`src/rtl/spi_pkg.sv`:
```
// Shared types and defaults for the parameterised SPI master: FSM states,
// fill-mode encodings and default parameter values.
package spi_pkg;

  localparam int DEF_DATA_W = 8;
  localparam int DEF_N_CS   = 1;
  localparam int DEF_DIV_W  = 8;
  localparam int DEF_CNT_W  = 9;

  typedef enum logic [2:0] {
    ST_IDLE  = 3'd0,
    ST_SETUP = 3'd1,
    ST_SHIFT = 3'd2,
    ST_NEXT  = 3'd3,
    ST_HOLD  = 3'd4
  } state_e;

  typedef enum logic [1:0] {
    FILL_DATA  = 2'b00,
    FILL_ONES  = 2'b01,
    FILL_ZEROS = 2'b10,
    FILL_RSVD  = 2'b11
  } fill_e;

  // The reserved fill code behaves exactly like normal data mode.
  function automatic logic is_data_mode(input logic [1:0] fill);
    return (fill == FILL_DATA) || (fill == FILL_RSVD);
  endfunction

endpackage

```
`src/rtl/spi_clkgen.sv`:
```
// Half-period divider for the SPI master: tick every div+1 cycles while running,
// split into leading/trailing sclk edge strobes while shifting.
module spi_clkgen
  import spi_pkg::*;
#(
  parameter int DIV_W = DEF_DIV_W
) (
  input  logic             clk_i,
  input  logic             rst_i,
  input  logic             run_i,
  input  logic             shift_i,
  input  logic [DIV_W-1:0] div_i,
  output logic             tick_o,
  output logic             lead_o,
  output logic             trail_o
);

  logic [DIV_W-1:0] cnt_q, cnt_d;
  logic             ph_q, ph_d;

  assign tick_o  = run_i && (cnt_q == div_i);
  assign lead_o  = tick_o && shift_i && !ph_q;
  assign trail_o = tick_o && shift_i && ph_q;

  // NOTE: every always_comb output gets a default first so no path can infer a latch.
  always_comb begin
    cnt_d = '0;
    ph_d  = 1'b0;
    if (run_i && !tick_o) cnt_d = cnt_q + DIV_W'(1);
    if (shift_i)          ph_d  = tick_o ? !ph_q : ph_q;
  end

  // NOTE: state updates use non-blocking assignments so all registers see pre-edge values.
  always_ff @(posedge clk_i) begin
    if (rst_i) begin
      cnt_q <= '0;
      ph_q  <= 1'b0;
    end else begin
      cnt_q <= cnt_d;
      ph_q  <= ph_d;
    end
  end

endmodule

```
`src/rtl/spi_master_param.sv`:
```
// Parameterised SPI master: burst of n_words words, selectable CPOL/CPHA,
// fill modes, one-hot-low chip selects and a programmable sclk divider.
module spi_master_param
  import spi_pkg::*;
#(
  parameter int DATA_W = DEF_DATA_W,
  parameter int N_CS   = DEF_N_CS,
  parameter int DIV_W  = DEF_DIV_W,
  parameter int CNT_W  = DEF_CNT_W
) (
  input  logic                                        clk_i,
  input  logic                                        rst_i,
  input  logic                                        start_i,
  input  logic                                        cpol_i,
  input  logic                                        cpha_i,
  input  logic [DIV_W-1:0]                            div_i,
  input  logic [((N_CS > 1) ? $clog2(N_CS) : 1)-1:0]  cs_sel_i,
  input  logic [CNT_W-1:0]                            n_words_i,
  input  logic [1:0]                                  fill_i,
  input  logic [DATA_W-1:0]                           tx_data_i,
  input  logic                                        tx_valid_i,
  output logic                                        tx_ready_o,
  output logic [DATA_W-1:0]                           rx_data_o,
  output logic                                        rx_valid_o,
  input  logic                                        miso_i,
  output logic                                        mosi_o,
  output logic                                        sclk_o,
  output logic [N_CS-1:0]                             cs_n_o,
  output logic                                        busy_o,
  output logic                                        done_o,
  output logic [CNT_W-1:0]                            words_done_o
);

  localparam int CS_W = (N_CS > 1) ? $clog2(N_CS) : 1;
  localparam int BC_W = $clog2(DATA_W + 1);
  localparam logic [BC_W-1:0] BITS_LAST = BC_W'(DATA_W - 1);
  localparam logic [BC_W-1:0] BITS_FULL = BC_W'(DATA_W);

  // Out-of-range selects match no index, leaving every chip select high.
  function automatic logic [N_CS-1:0] cs_decode(input logic [CS_W-1:0] sel);
    cs_decode = '1;
    for (int i = 0; i < N_CS; i++)
      if (sel == CS_W'(i)) cs_decode[i] = 1'b0;
  endfunction

  state_e               state_q;
  fill_e                fill_q;
  logic                 cpol_q, cpha_q;
  logic [DIV_W-1:0]     div_q;
  logic [CNT_W-1:0]     n_words_q, words_done_q, n_eff;
  logic [N_CS-1:0]      cs_n_q;
  logic                 sclk_q, mosi_q, busy_q, done_q, rx_valid_q, tx_ready_q;
  logic [DATA_W-1:0]    rx_data_q, tx_sh_q, load_word;
  logic [DATA_W-2:0]    rx_sh_q;
  logic [BC_W-1:0]      bit_cnt_q;
  logic                 loaded_q, run_q, shift_en_q;
  logic                 tick, lead, trail, sample, shift_out, word_end;

  spi_clkgen #(.DIV_W(DIV_W)) u_clkgen (
    .clk_i   (clk_i),
    .rst_i   (rst_i),
    .run_i   (run_q),
    .shift_i (shift_en_q),
    .div_i   (div_q),
    .tick_o  (tick),
    .lead_o  (lead),
    .trail_o (trail)
  );

  always_comb begin
    load_word = tx_data_i;
    case (fill_q)
      FILL_ONES:  load_word = '1;
      FILL_ZEROS: load_word = '0;
      default:    load_word = tx_data_i;
    endcase
  end

  assign n_eff     = (n_words_q == '0) ? CNT_W'(1) : n_words_q;
  assign sample    = cpha_q ? trail : lead;
  // With cpha=0 the first bit is presented at load, so the final trailing edge shifts nothing.
  assign shift_out = cpha_q ? lead : (trail && (bit_cnt_q != BITS_FULL));
  assign word_end  = trail && (bit_cnt_q == (cpha_q ? BITS_LAST : BITS_FULL));

  // NOTE: the shift registers are reset along with control state so rx_data_o reads 0 after reset.
  always_ff @(posedge clk_i) begin
    if (rst_i) begin
      state_q      <= ST_IDLE;
      fill_q       <= FILL_DATA;
      cpol_q       <= 1'b0;
      cpha_q       <= 1'b0;
      div_q        <= '0;
      n_words_q    <= '0;
      words_done_q <= '0;
      cs_n_q       <= '1;
      sclk_q       <= 1'b0;
      mosi_q       <= 1'b0;
      busy_q       <= 1'b0;
      done_q       <= 1'b0;
      rx_valid_q   <= 1'b0;
      tx_ready_q   <= 1'b0;
      rx_data_q    <= '0;
      tx_sh_q      <= '0;
      rx_sh_q      <= '0;
      bit_cnt_q    <= '0;
      loaded_q     <= 1'b0;
      run_q        <= 1'b0;
      shift_en_q   <= 1'b0;
    end else begin
      rx_valid_q <= 1'b0;
      done_q     <= 1'b0;
      case (state_q)
        ST_IDLE: begin
          busy_q <= 1'b0;
          sclk_q <= cpol_q;
          if (start_i && !busy_q) begin
            cpol_q       <= cpol_i;
            cpha_q       <= cpha_i;
            div_q        <= div_i;
            n_words_q    <= n_words_i;
            fill_q       <= fill_e'(fill_i);
            sclk_q       <= cpol_i;
            cs_n_q       <= cs_decode(cs_sel_i);
            words_done_q <= '0;
            busy_q       <= 1'b1;
            loaded_q     <= 1'b0;
            tx_ready_q   <= is_data_mode(fill_i);
            state_q      <= ST_SETUP;
          end
        end
        ST_SETUP: begin
          if (!loaded_q) begin
            if (!is_data_mode(fill_q) || (tx_valid_i && tx_ready_q)) begin
              tx_ready_q <= 1'b0;
              loaded_q   <= 1'b1;
              run_q      <= 1'b1;
              bit_cnt_q  <= '0;
              if (cpha_q) begin
                tx_sh_q <= load_word;
              end else begin
                mosi_q  <= load_word[DATA_W-1];
                tx_sh_q <= {load_word[DATA_W-2:0], 1'b0};
              end
            end
          end else if (tick) begin
            shift_en_q <= 1'b1;
            state_q    <= ST_SHIFT;
          end
        end
        ST_SHIFT: begin
          if (lead || trail) sclk_q <= !sclk_q;
          if (sample) begin
            rx_sh_q   <= {rx_sh_q[DATA_W-3:0], miso_i};
            bit_cnt_q <= bit_cnt_q + BC_W'(1);
            if (bit_cnt_q == BITS_LAST) begin
              rx_data_q    <= {rx_sh_q, miso_i};
              rx_valid_q   <= 1'b1;
              words_done_q <= words_done_q + CNT_W'(1);
            end
          end
          if (shift_out) begin
            mosi_q  <= tx_sh_q[DATA_W-1];
            tx_sh_q <= {tx_sh_q[DATA_W-2:0], 1'b0};
          end
          if (word_end) begin
            run_q      <= 1'b0;
            shift_en_q <= 1'b0;
            state_q    <= ST_NEXT;
          end
        end
        ST_NEXT: begin
          if (words_done_q < n_eff) begin
            loaded_q   <= 1'b0;
            tx_ready_q <= is_data_mode(fill_q);
            state_q    <= ST_SETUP;
          end else begin
            run_q   <= 1'b1;
            state_q <= ST_HOLD;
          end
        end
        ST_HOLD: begin
          if (tick) begin
            run_q   <= 1'b0;
            cs_n_q  <= '1;
            done_q  <= 1'b1;
            state_q <= ST_IDLE;
          end
        end
        default: begin
          run_q      <= 1'b0;
          shift_en_q <= 1'b0;
          tx_ready_q <= 1'b0;
          cs_n_q     <= '1;
          busy_q     <= 1'b0;
          state_q    <= ST_IDLE;
        end
      endcase
    end
  end

  assign tx_ready_o   = tx_ready_q;
  assign rx_data_o    = rx_data_q;
  assign rx_valid_o   = rx_valid_q;
  assign mosi_o       = mosi_q;
  assign sclk_o       = sclk_q;
  assign cs_n_o       = cs_n_q;
  assign busy_o       = busy_q;
  assign done_o       = done_q;
  assign words_done_o = words_done_q;

endmodule

```
`config.mk`:
```
export PLATFORM = ihp-sg13g2
export DESIGN_NAME = spi_master_param
export DESIGN_NICKNAME = d
export VERILOG_FILES = /design/src/rtl/spi_pkg.sv /design/src/rtl/spi_clkgen.sv /design/src/rtl/spi_master_param.sv
export SDC_FILE = /design/constraint.sdc
export NUM_CORES = 1
export LEC_CHECK = 0
export ABC_AREA = 1
export ABC_CLOCK_PERIOD_IN_PS = 2300
export BUFFER_PORTS_ARGS = -buffer_cell sg13g2_buf_2
export CAP_MARGIN = 10
export CORE_UTILIZATION = 45
export DETAILED_ROUTE_END_ITERATION = 8
export PLACE_DENSITY = 0.65
export SLEW_MARGIN = 20
export SYNTH_ARGS = -nofsm -noshare
export SYNTH_HDL_FRONTEND = slang
export SYNTH_SLANG_ARGS = --single-unit
```
`constraint.sdc`:
```
create_clock -name clk_i -period 2.3 [get_ports clk_i]
set_input_delay 0.115 -clock clk_i [delete_from_list [all_inputs] [get_ports clk_i]]
set_output_delay 0.115 -clock clk_i [all_outputs]
set_load 0.01 [all_outputs]
```
==> metrics.txt, run 1 <==
worst slew pin tran=330 ps; HPWL Detailed=11,800 um; most frequent cells in the layout=79 x dfrbpq_1, 79 x tiehi, 75 x nor2_1; sequential element share of the synthesized area=48.2%; Detail Route Antenna Nets=0; max-fanout violation count=1; nets=778; Multi-input gate area=3420 um^2; Setup Skew=4.22 ps; post-route clock period utilization=72.6%; DP Cell Count=702; WP data required=2510 ps; Antenna Cells=0; Area Growth Syn to Fin=21.9%; PortBufs=58; initial antenna violation count=0; largest net degree at the start of global routing=17; total chip power=4.39 mW; violated checks=fanout limit; first-pass GRT wire length=24,200 um; clk slew on worst S/H paths=40 ps; DP Area=9040 um^2; post-synth cell types=32; outcome=finished with violations; CTS buffer count=17; non-filler cells, final=742; Max Freq=599 MHz; RSZ-0062 raised after global routing=no; final setup vio count=0; die area=28,400 um^2; final hold violation count=0; routed via count=3,989; ys flop type=dfrbpq_1; Worst R2R Setup Slack=630 ps; R2R Path End=rx_sh_q[2]; DRT iter0 DRCs=225; Final Util=57.3%; TritonCTS clock tree=built; post-route setup TNS=0 ps; chip height=169 um; CP Capture Type=flop; Reg-to-Reg Start=u_clkgen.cnt_q[0]; Reg2Reg Depth=14; FP Rows=34; Core Area=17,100 um^2; Final Max Tran Viols=0; leak pwr=500 nW; WL final=15,000 um; register area=3870 um^2; global route total overflow=0; depth of the worst hold-timing path=3; Synth warnings=1; root buf cell=buf_4; Synth Instances=560; CP Data Arrival Time=1880 ps; fraction of layout cells with a size suffix above 1=16.7%; Startpoint Class=flop; max_cap viols=0; final weighted congestion in routability-driven placement=0.491; CP startpoint=u_clkgen.cnt_q[0]; design area=9790 um^2; Synth Register Bits=79; DRC errors left=0; Avg Cell Area, Syn=14.3 um^2; gr usage total=7.35%; via density per instance=5.38; Worst Setup Path Type=flop to flop; vias in the first global route=4,096; Mapped Area=8040 um^2; CTS Hold Bufs=22; Die Wd=169 um; WL/cell=20.2 um; IR Drop Worst-Case VDD=6.44 mV; Clock Path Buffers=2; drt pass-1 iters=4; Worst-Skew Late Latency=340 ps; Hold Crit Class=input pin to flop; # IOs=59; H-tree depth=4; number of fill cells=965; PostCTS Resize Cnt=0; pwr/cell area=449 nW/um^2; Setup Buffers After CTS=0; critical path fanouts, max=8; end point of the critical path=rx_sh_q[2]; tap cells=0; Rel. slew slack=86.8%; Initial Util=47.0%; Final Critical Period=1670 ps; CTS sink cnt=79
## cell families after synthesis
kind of cell,after synthesis,share of synthesized area (%)
XOR/XNOR,5,0.903
AO/OA/AOI/OAI,131,15.7
flip-flops,79,48.2
other,1,0.0903
buffers and inverters,98,9.17
AND/OR/NAND/NOR,246,26.0
## layout make-up
type	instances	share of cell area (%)
Clock buffer	17	4.00
Clock inverter	1	0.0556
Inverter	77	4.58
Multi-Input combinational cell	382	34.9
Sequential cell	79	39.5
Tie cell	79	5.86
Timing Repair Buffer	107	11.0
## critical path: stages (launching register included)
cell      delay [ps]
dfrbpq_1         220
nor2_1            90
nor3_2            80
nand2_1           70
nor3_2            90
nand2_2          120
nor2b_2          110
nand3_1          130
nand2_2           80
nand2_2           70
inv_4             50
buf_1            100
buf_1            170
o21ai_1           80
a21oi_1           80
## report_power, final
part / internal (mW) / total [mW] / switching (mW)
sequential: 2.18 / 2.28 / 0.0955
clock: 0.525 / 0.881 / 0.355
combinational: 0.445 / 1.23 / 0.787
total: 3.15 / 4.39 / 1.24
## sequential cells by signal, summed over array words and instances (netlist names), 2 cells and up
| name | cells |
|---|---|
| fill_q | 2 |
| n_words_q | 9 |
| div_q | 8 |
| state_q | 3 |
| bit_cnt_q | 4 |
| tx_sh_q | 8 |
| words_done_o | 9 |
| rx_sh_q | 7 |
| rx_data_o | 8 |
| u_clkgen.cnt_q | 8 |
## synthesized netlist by cell type, types with 5 or more instances
cell type / instances / share of area (%)
nand2b_1: 5 / 0.56
nand4_1: 7 / 0.95
nand3_1: 28 / 3.2
inv_1: 67 / 4.5
a21oi_1: 60 / 6.8
nand2_1: 62 / 5.6
nor2_2: 20 / 2.7
a221oi_1: 5 / 0.90
buf_8: 5 / 1.5
dfrbpq_1: 79 / 48
a22oi_1: 6 / 0.81
nor3_1: 19 / 2.1
nand2_2: 9 / 1.2
buf_1: 12 / 1.1
nor2_1: 75 / 6.8
o21ai_1: 53 / 6.0
xnor2_1: 5 / 0.90
nor2b_1: 11 / 1.2
inv_2: 7 / 0.63
## layer usage
layer | wire length [um] | GRT usage (%) | part of all wire, % | vias to the layer above
Metal5 | 0 | 0 | 0 | -
Metal4 | 297 | 0 | 2.0 | 0
Metal3 | 6570 | 11.6 | 44 | 62
Metal2 | 8090 | 18.6 | 54 | 1746
Metal1 | - | - | - | 2181
## worst min-delay path by stage
stage | startpoint | end | slack (ps)
5_1_grt | div_i[3] | div_q[3] | 30
6_report | div_i[3] | div_q[3] | 40
2_1_floorplan | div_i[5] | div_q[5] | 210
3_3_place_gp | rst_i | words_done_o[1] | 260
3_5_place_dp | rst_i | words_done_o[1] | 270
4_1_cts | div_i[3] | div_q[3] | 40
## stage by stage
stage / worst slack, ps / hold WS [ps]
after floorplan: 968 / 215
after global placement: 634 / 264
after detailed placement: 629 / 272
after CTS: 621 / 40.6
after global routing: 393 / 28.4
final: 630 / 43.6
No activity file was read; power rests on OpenSTA's default activity.
==> run 2, diff against run 1 <==
--- a/config.mk
+++ b/config.mk
@@ -5,13 +5,13 @@
 export SDC_FILE = /design/constraint.sdc
 export NUM_CORES = 1
 export LEC_CHECK = 0
-export ABC_AREA = 1
-export ABC_CLOCK_PERIOD_IN_PS = 2300
+export ABC_AREA = 0
+export ABC_CLOCK_PERIOD_IN_PS = 1400
 export BUFFER_PORTS_ARGS = -buffer_cell sg13g2_buf_2
 export CAP_MARGIN = 10
 export CORE_UTILIZATION = 45
 export DETAILED_ROUTE_END_ITERATION = 8
-export PLACE_DENSITY = 0.65
+export PLACE_DENSITY = 0.68
 export SLEW_MARGIN = 20
 export SYNTH_ARGS = -nofsm -noshare
 export SYNTH_HDL_FRONTEND = slang
==> constraint.sdc (replaced) <==
create_clock -name clk_i -period 1.4 [get_ports clk_i]
set_input_delay 0.07 -clock clk_i [delete_from_list [all_inputs] [get_ports clk_i]]
set_output_delay 0.07 -clock clk_i [all_outputs]
set_load 0.01 [all_outputs]
==> metrics.txt, run 2 <==
outcome=finished with violations; violated checks=fanout limit, setup timing; max_cap viols=0; Sw Ratio=17.1%; Final Critical Period=1410 ps; HPWL Detailed=11,700 um; worst slew pin tran=242 ps; global route total overflow=0; Synth Instances=505; most instantiated cells after synthesis=103 x nand2_1, 79 x dfrbpq_1, 70 x a21oi_1; sequential element share of the synthesized area=49.8%; WL final=15,600 um; WP data required=1610 ps; wire length on Metal2=8650 um; H-tree depth=4; Core Area=16,800 um^2; critical path fanouts, max=8; DRT iter0 DRCs=263; nets=765; Synth Register Bits=79; Place WS=-18.7 ps; number of fill cells=914; crit-path cells=nand2b_1 -> and3_1 -> nand4_1 -> buf_1 -> buf_8 -> nor4_2 -> buf_2 -> buf_8 -> nand2_2 -> a21oi_2; DP Area=9100 um^2; fraction of layout cells with a size suffix above 1=18.1%; Mapped Area=7770 um^2; post-synth cell types=31; Avg Cell Area, Syn=15.4 um^2; DR WL Metal3=6340 um; IR Drop Worst-Case VDD=6.15 mV; Initial Util=46.2%; Worst Setup Path Type=flop to flop; FP Rows=34; post-route setup TNS=-8.63 ps; die area=27,700 um^2; PortBufs=58; setup ws final=-8.63 ps; DRC errors left=0; Worst-Skew Late Latency=340 ps; Setup Skew=10.3 ps; part of the power in registers=62.5%; final weighted congestion in routability-driven placement=0.486; Combinational Power Share=9.2%; Multi-input gate area=3640 um^2; final setup vio count=1; tap cells=0; Antenna Cells=0; synth top area cells=dfrbpq_1 50%, nand2_1 9.6%, a21oi_1 8.2%; largest net degree at the start of global routing=17; CTS buffer count=17; Sw Pwr=0.871 mW; initial antenna violation count=0; most frequent cells in the layout=88 x nand2_1, 79 x tiehi, 77 x dfrbpq_1; DR WL Metal4=630 um; P_int=4.23 mW; via density per instance=5.50; ys flop type=dfrbpq_1; Rel. slew slack=90.4%; Hold Crit Class=input pin to flop; CP top delay family=simple AND/OR/NAND/NOR gates; WHS=30.6 ps; Synth warnings=1; Worst path max stage delay=220 ps; Die Wd=166 um; CP Data Arrival Time=1620 ps; root buf cell=buf_4; design area=10,200 um^2; drt pass-1 iters=4; TritonCTS clock tree=built; CTS sink cnt=79; CP bufs+invs=4; total chip power=5.10 mW; CP max stage cell=dfrbpq_1; Startpoint Class=flop; final hold violation count=0; area leader, netlist=dfrbpq_1; # IOs=59; vias in the first global route=4,056; commonest non-fill, non-tap cell in the layout=nand2_1; most used cell, CP=buf_8; non-filler cells, final=729; RSZ-0062 raised after global routing=yes; DP Cell Count=673; Clock power frac=28.3%; Detail Route Antenna Nets=0; first-pass GRT wire length=24,700 um; routed via count=4,009; Area Growth Syn to Fin=31.7%; post-route clock period utilization=101%; Final Util=60.8%; chip height=166 um; register area=3870 um^2; Max Freq=710 MHz; leak pwr=466 nW; gr usage total=7.67%; pwr/cell area=499 nW/um^2; Final Max Tran Viols=0; max-fanout violation count=1; CP Capture Type=flop; top-area cell type share of the netlist area=49.8%; clk slew on worst S/H paths=30 ps; WL/cell=21.5 um; Clock Path Buffers=2; cell with the most instances after synthesis=nand2_1
[run 2: cell type report]
cell class,instances,area share [%]
clock buffers,17,3.83
flip-flops and latches,79,37.9
multi-input cells,371,35.6
repair buffers,159,15.8
clock inverters,1,0.0532
inverters,23,1.26
tie cells,79,5.60
[run 2: cell families after synthesis]
family	share of synthesized area [%]
other cells	0.0934
simple gates	23.7
mux	2.33
buf+inv	5.07
compound gates	14.5
xor+xnor	4.48
flops	49.8
[run 2: worst reg2reg max path: stages (launching register included)]
cell and delay [ps]:
dfrbpq_1 220, nand2b_1 110, and3_1 140, nand4_1 160, buf_1 120, buf_8 90, nor4_2 90, buf_2 130
buf_8 100, nand2_2 60, a21oi_2 60
[run 2: final timing paths]
| check | from | slack (ps) | endpoint | depth (start not counted) |
|---|---|---|---|---|
| worst max register to register | cpha_q | -9 | rx_data_o[1] | 10 |
| worst max-delay path | cpha_q | -9 | rx_data_o[1] | 10 |
| worst min-delay path | start_i | 30 | cs_n_o | 4 |
| worst min register to register | tx_sh_q[4] | 300 | tx_sh_q[4] | 2 |
[run 2: power groups by stage]
stage / Combinational [mW] / Sequential [mW] / Clock (mW)
global route: 0.522 / 3.19 / 1.57
finish: 0.469 / 3.19 / 1.45
floorplan: 0.273 / 3.21 / 0
global placement: 0.400 / 3.22 / 0
detailed placement: 0.408 / 3.22 / 0
CTS: 0.450 / 3.19 / 1.49
[run 2: timing repair]
| action | 4_1_cts | 5_1_grt |
|---|---|---|
| hold buffers | 24 | 1 |
| resized for setup | 3 | 43 |
| setup buffers | 3 | 11 |
| pin swaps | 3 | 23 |
| endpoints found under the setup margin | 13 | 50 |
| endpoints found under the hold margin | 25 | 1 |
[run 2: per-layer routing]
layer	track usage [%]	share of wire, %	vias up
Metal1	-	-	2135
Metal3	11.1	41	129
Metal2	20.6	55	1741
Metal4	0.131	4.0	4
Metal5	0	0.12	-
==> run 3, diff against run 2 <==
--- a/config.mk
+++ b/config.mk
@@ -9,6 +9,7 @@
 export ABC_CLOCK_PERIOD_IN_PS = 1400
 export BUFFER_PORTS_ARGS = -buffer_cell sg13g2_buf_2
 export CAP_MARGIN = 10
+export CORE_ASPECT_RATIO = 1.1
 export CORE_UTILIZATION = 45
 export DETAILED_ROUTE_END_ITERATION = 8
 export PLACE_DENSITY = 0.68
==> metrics.txt, run 3 (same netlist as run 2, synthesis figures left out) <==
outcome=finished with violations; violated checks=fanout limit, setup timing; Place WS=-44.1 ps; Worst path max stage delay=180 ps; Clock Path Buffers=2; CTS sink cnt=79; Final Critical Period=1450 ps; pwr/cell area=497 nW/um^2; Startpoint Class=flop; Clock power frac=28.2%; FP Rows=36; clk slew on worst S/H paths=30 ps; global route total overflow=0; GR Layer Usage Metal4=0%; Worst Setup Path Type=flop to flop; max-fanout violation count=1; most used cell, CP=buf_2; PortBufs=58; vias in the first global route=4,047; leak pwr=472 nW; Core Area=17,000 um^2; Rel. slew slack=91.1%; part of the power in registers=62.4%; TritonCTS clock tree=built; GRT Metal2 Usage=20.9%; tap cells=0; Hold Crit Class=input pin to flop; CP Data Arrival Time=1670 ps; Max Freq=688 MHz; DRT iter0 DRCs=232; largest net degree at the start of global routing=17; routed via count=4,007; setup ws final=-53.6 ps; Area Growth Syn to Fin=32.4%; critical path fanouts, max=6; nets=769; root buf cell=buf_4; post-route clock period utilization=104%; gr usage total=7.66%; Combinational Power Share=9.4%; WL final=15,500 um; CTS buffer count=17; Sw Pwr=0.867 mW; Detail Route Antenna Nets=0; crit-path cells=xor2_1 -> nor4_2 -> nand4_1 -> buf_2 -> a221oi_1 -> buf_2 -> buf_1 -> nand3_1 -> xnor2_1 -> nor2_1; Top Usage Layer GRT=Metal2; Final Max Tran Viols=0; commonest non-fill, non-tap cell in the layout=nand2_1; CP bufs+invs=3; # IOs=59; H-tree depth=4; via density per instance=5.47; WHS=30.9 ps; max_cap viols=0; chip height=173 um; final hold violation count=0; most frequent cells in the layout=97 x nand2_1, 79 x tiehi, 75 x dfrbpq_1; Sw Ratio=17.0%; Worst-Skew Late Latency=340 ps; Setup Skew=3.93 ps; CP top delay family=simple AND/OR/NAND/NOR gates; IR Drop Worst-Case VDD=8.57 mV; WP data required=1620 ps; Die Wd=160 um; HPWL Detailed=11,700 um; CP Capture Type=flop; first-pass GRT wire length=24,700 um; drt pass-1 iters=4; final setup vio count=16; worst slew pin tran=222 ps; initial antenna violation count=0; RSZ-0062 raised after global routing=yes; Initial Util=45.8%; Metal3 Usage GRT=10.9%; DRC errors left=0; CP max stage cell=dfrbpq_1; WL/cell=21.1 um; final weighted congestion in routability-driven placement=0.477; post-route setup TNS=-471 ps; P_int=4.24 mW; Antenna Cells=0; die area=27,700 um^2; fraction of layout cells with a size suffix above 1=17.1%
-- run 3: final timing paths --
kind / start / end / slack [ps] / depth (start not counted)
worst max-delay path: div_q[3] / words_done_o[7] / -50 / 10
worst min register to register: tx_sh_q[7] / tx_sh_q[7] / 290 / 2
worst min-delay path: start_i / cs_n_o / 30 / 4
worst max register to register: div_q[3] / words_done_o[7] / -50 / 10
-- run 3: timing repair --
action,4_1_cts,5_1_grt
setup buffers,6,5
endpoints found under the hold margin,25,0
pin swaps,7,10
hold buffers,25,0
setup endpoints to repair,22,46
resized for setup,2,37
-- run 3: metrics by stage --
step / utilization [%] / power [mW] / area, um^2 / instances
after floorplan: - / 3.48 / 8340 / 583
after global placement: 54.1 / 3.62 / 9180 / 680
after detailed placement: 54.1 / 3.63 / 9180 / 680
after CTS: 59.2 / 5.14 / 10100 / 729
after global routing: 60.6 / 5.30 / 10300 / 733
final: 60.6 / 5.11 / 10300 / 733
-- run 3: area by class of cell --
class                   count  area, um^2
clock inverters             1        5.44
fillers                   926        6690
flip-flops and latches     79        3880
repair buffers            163        1710
clock buffers              17         392
multi-input cells         371        3610
inverters                  23         127
tie cells                  79         573
-- run 3: worst register-to-register path, stage delays in order, from the launching register on --
cell	delay, ps
dfrbpq_1	180
xor2_1	110
nor4_2	170
nand4_1	120
buf_2	110
a221oi_1	160
buf_2	140
buf_1	80
nand3_1	90
xnor2_1	110
nor2_1	50
-- run 3: power groups by stage --
stage | sequential, mW | combinational, mW | clock, mW
2_1_floorplan | 3.21 | 0.273 | 0
3_3_place_gp | 3.22 | 0.410 | 0
3_5_place_dp | 3.22 | 0.417 | 0
4_1_cts | 3.18 | 0.465 | 1.49
5_1_grt | 3.19 | 0.535 | 1.58
6_report | 3.19 | 0.480 | 1.44
-- run 3: metal layers --
metal / share of wire [%] / wire (um)
Metal3: 39 / 6070
Metal2: 57 / 8840
Metal5: 0 / 0
Metal4: 3.7 / 571
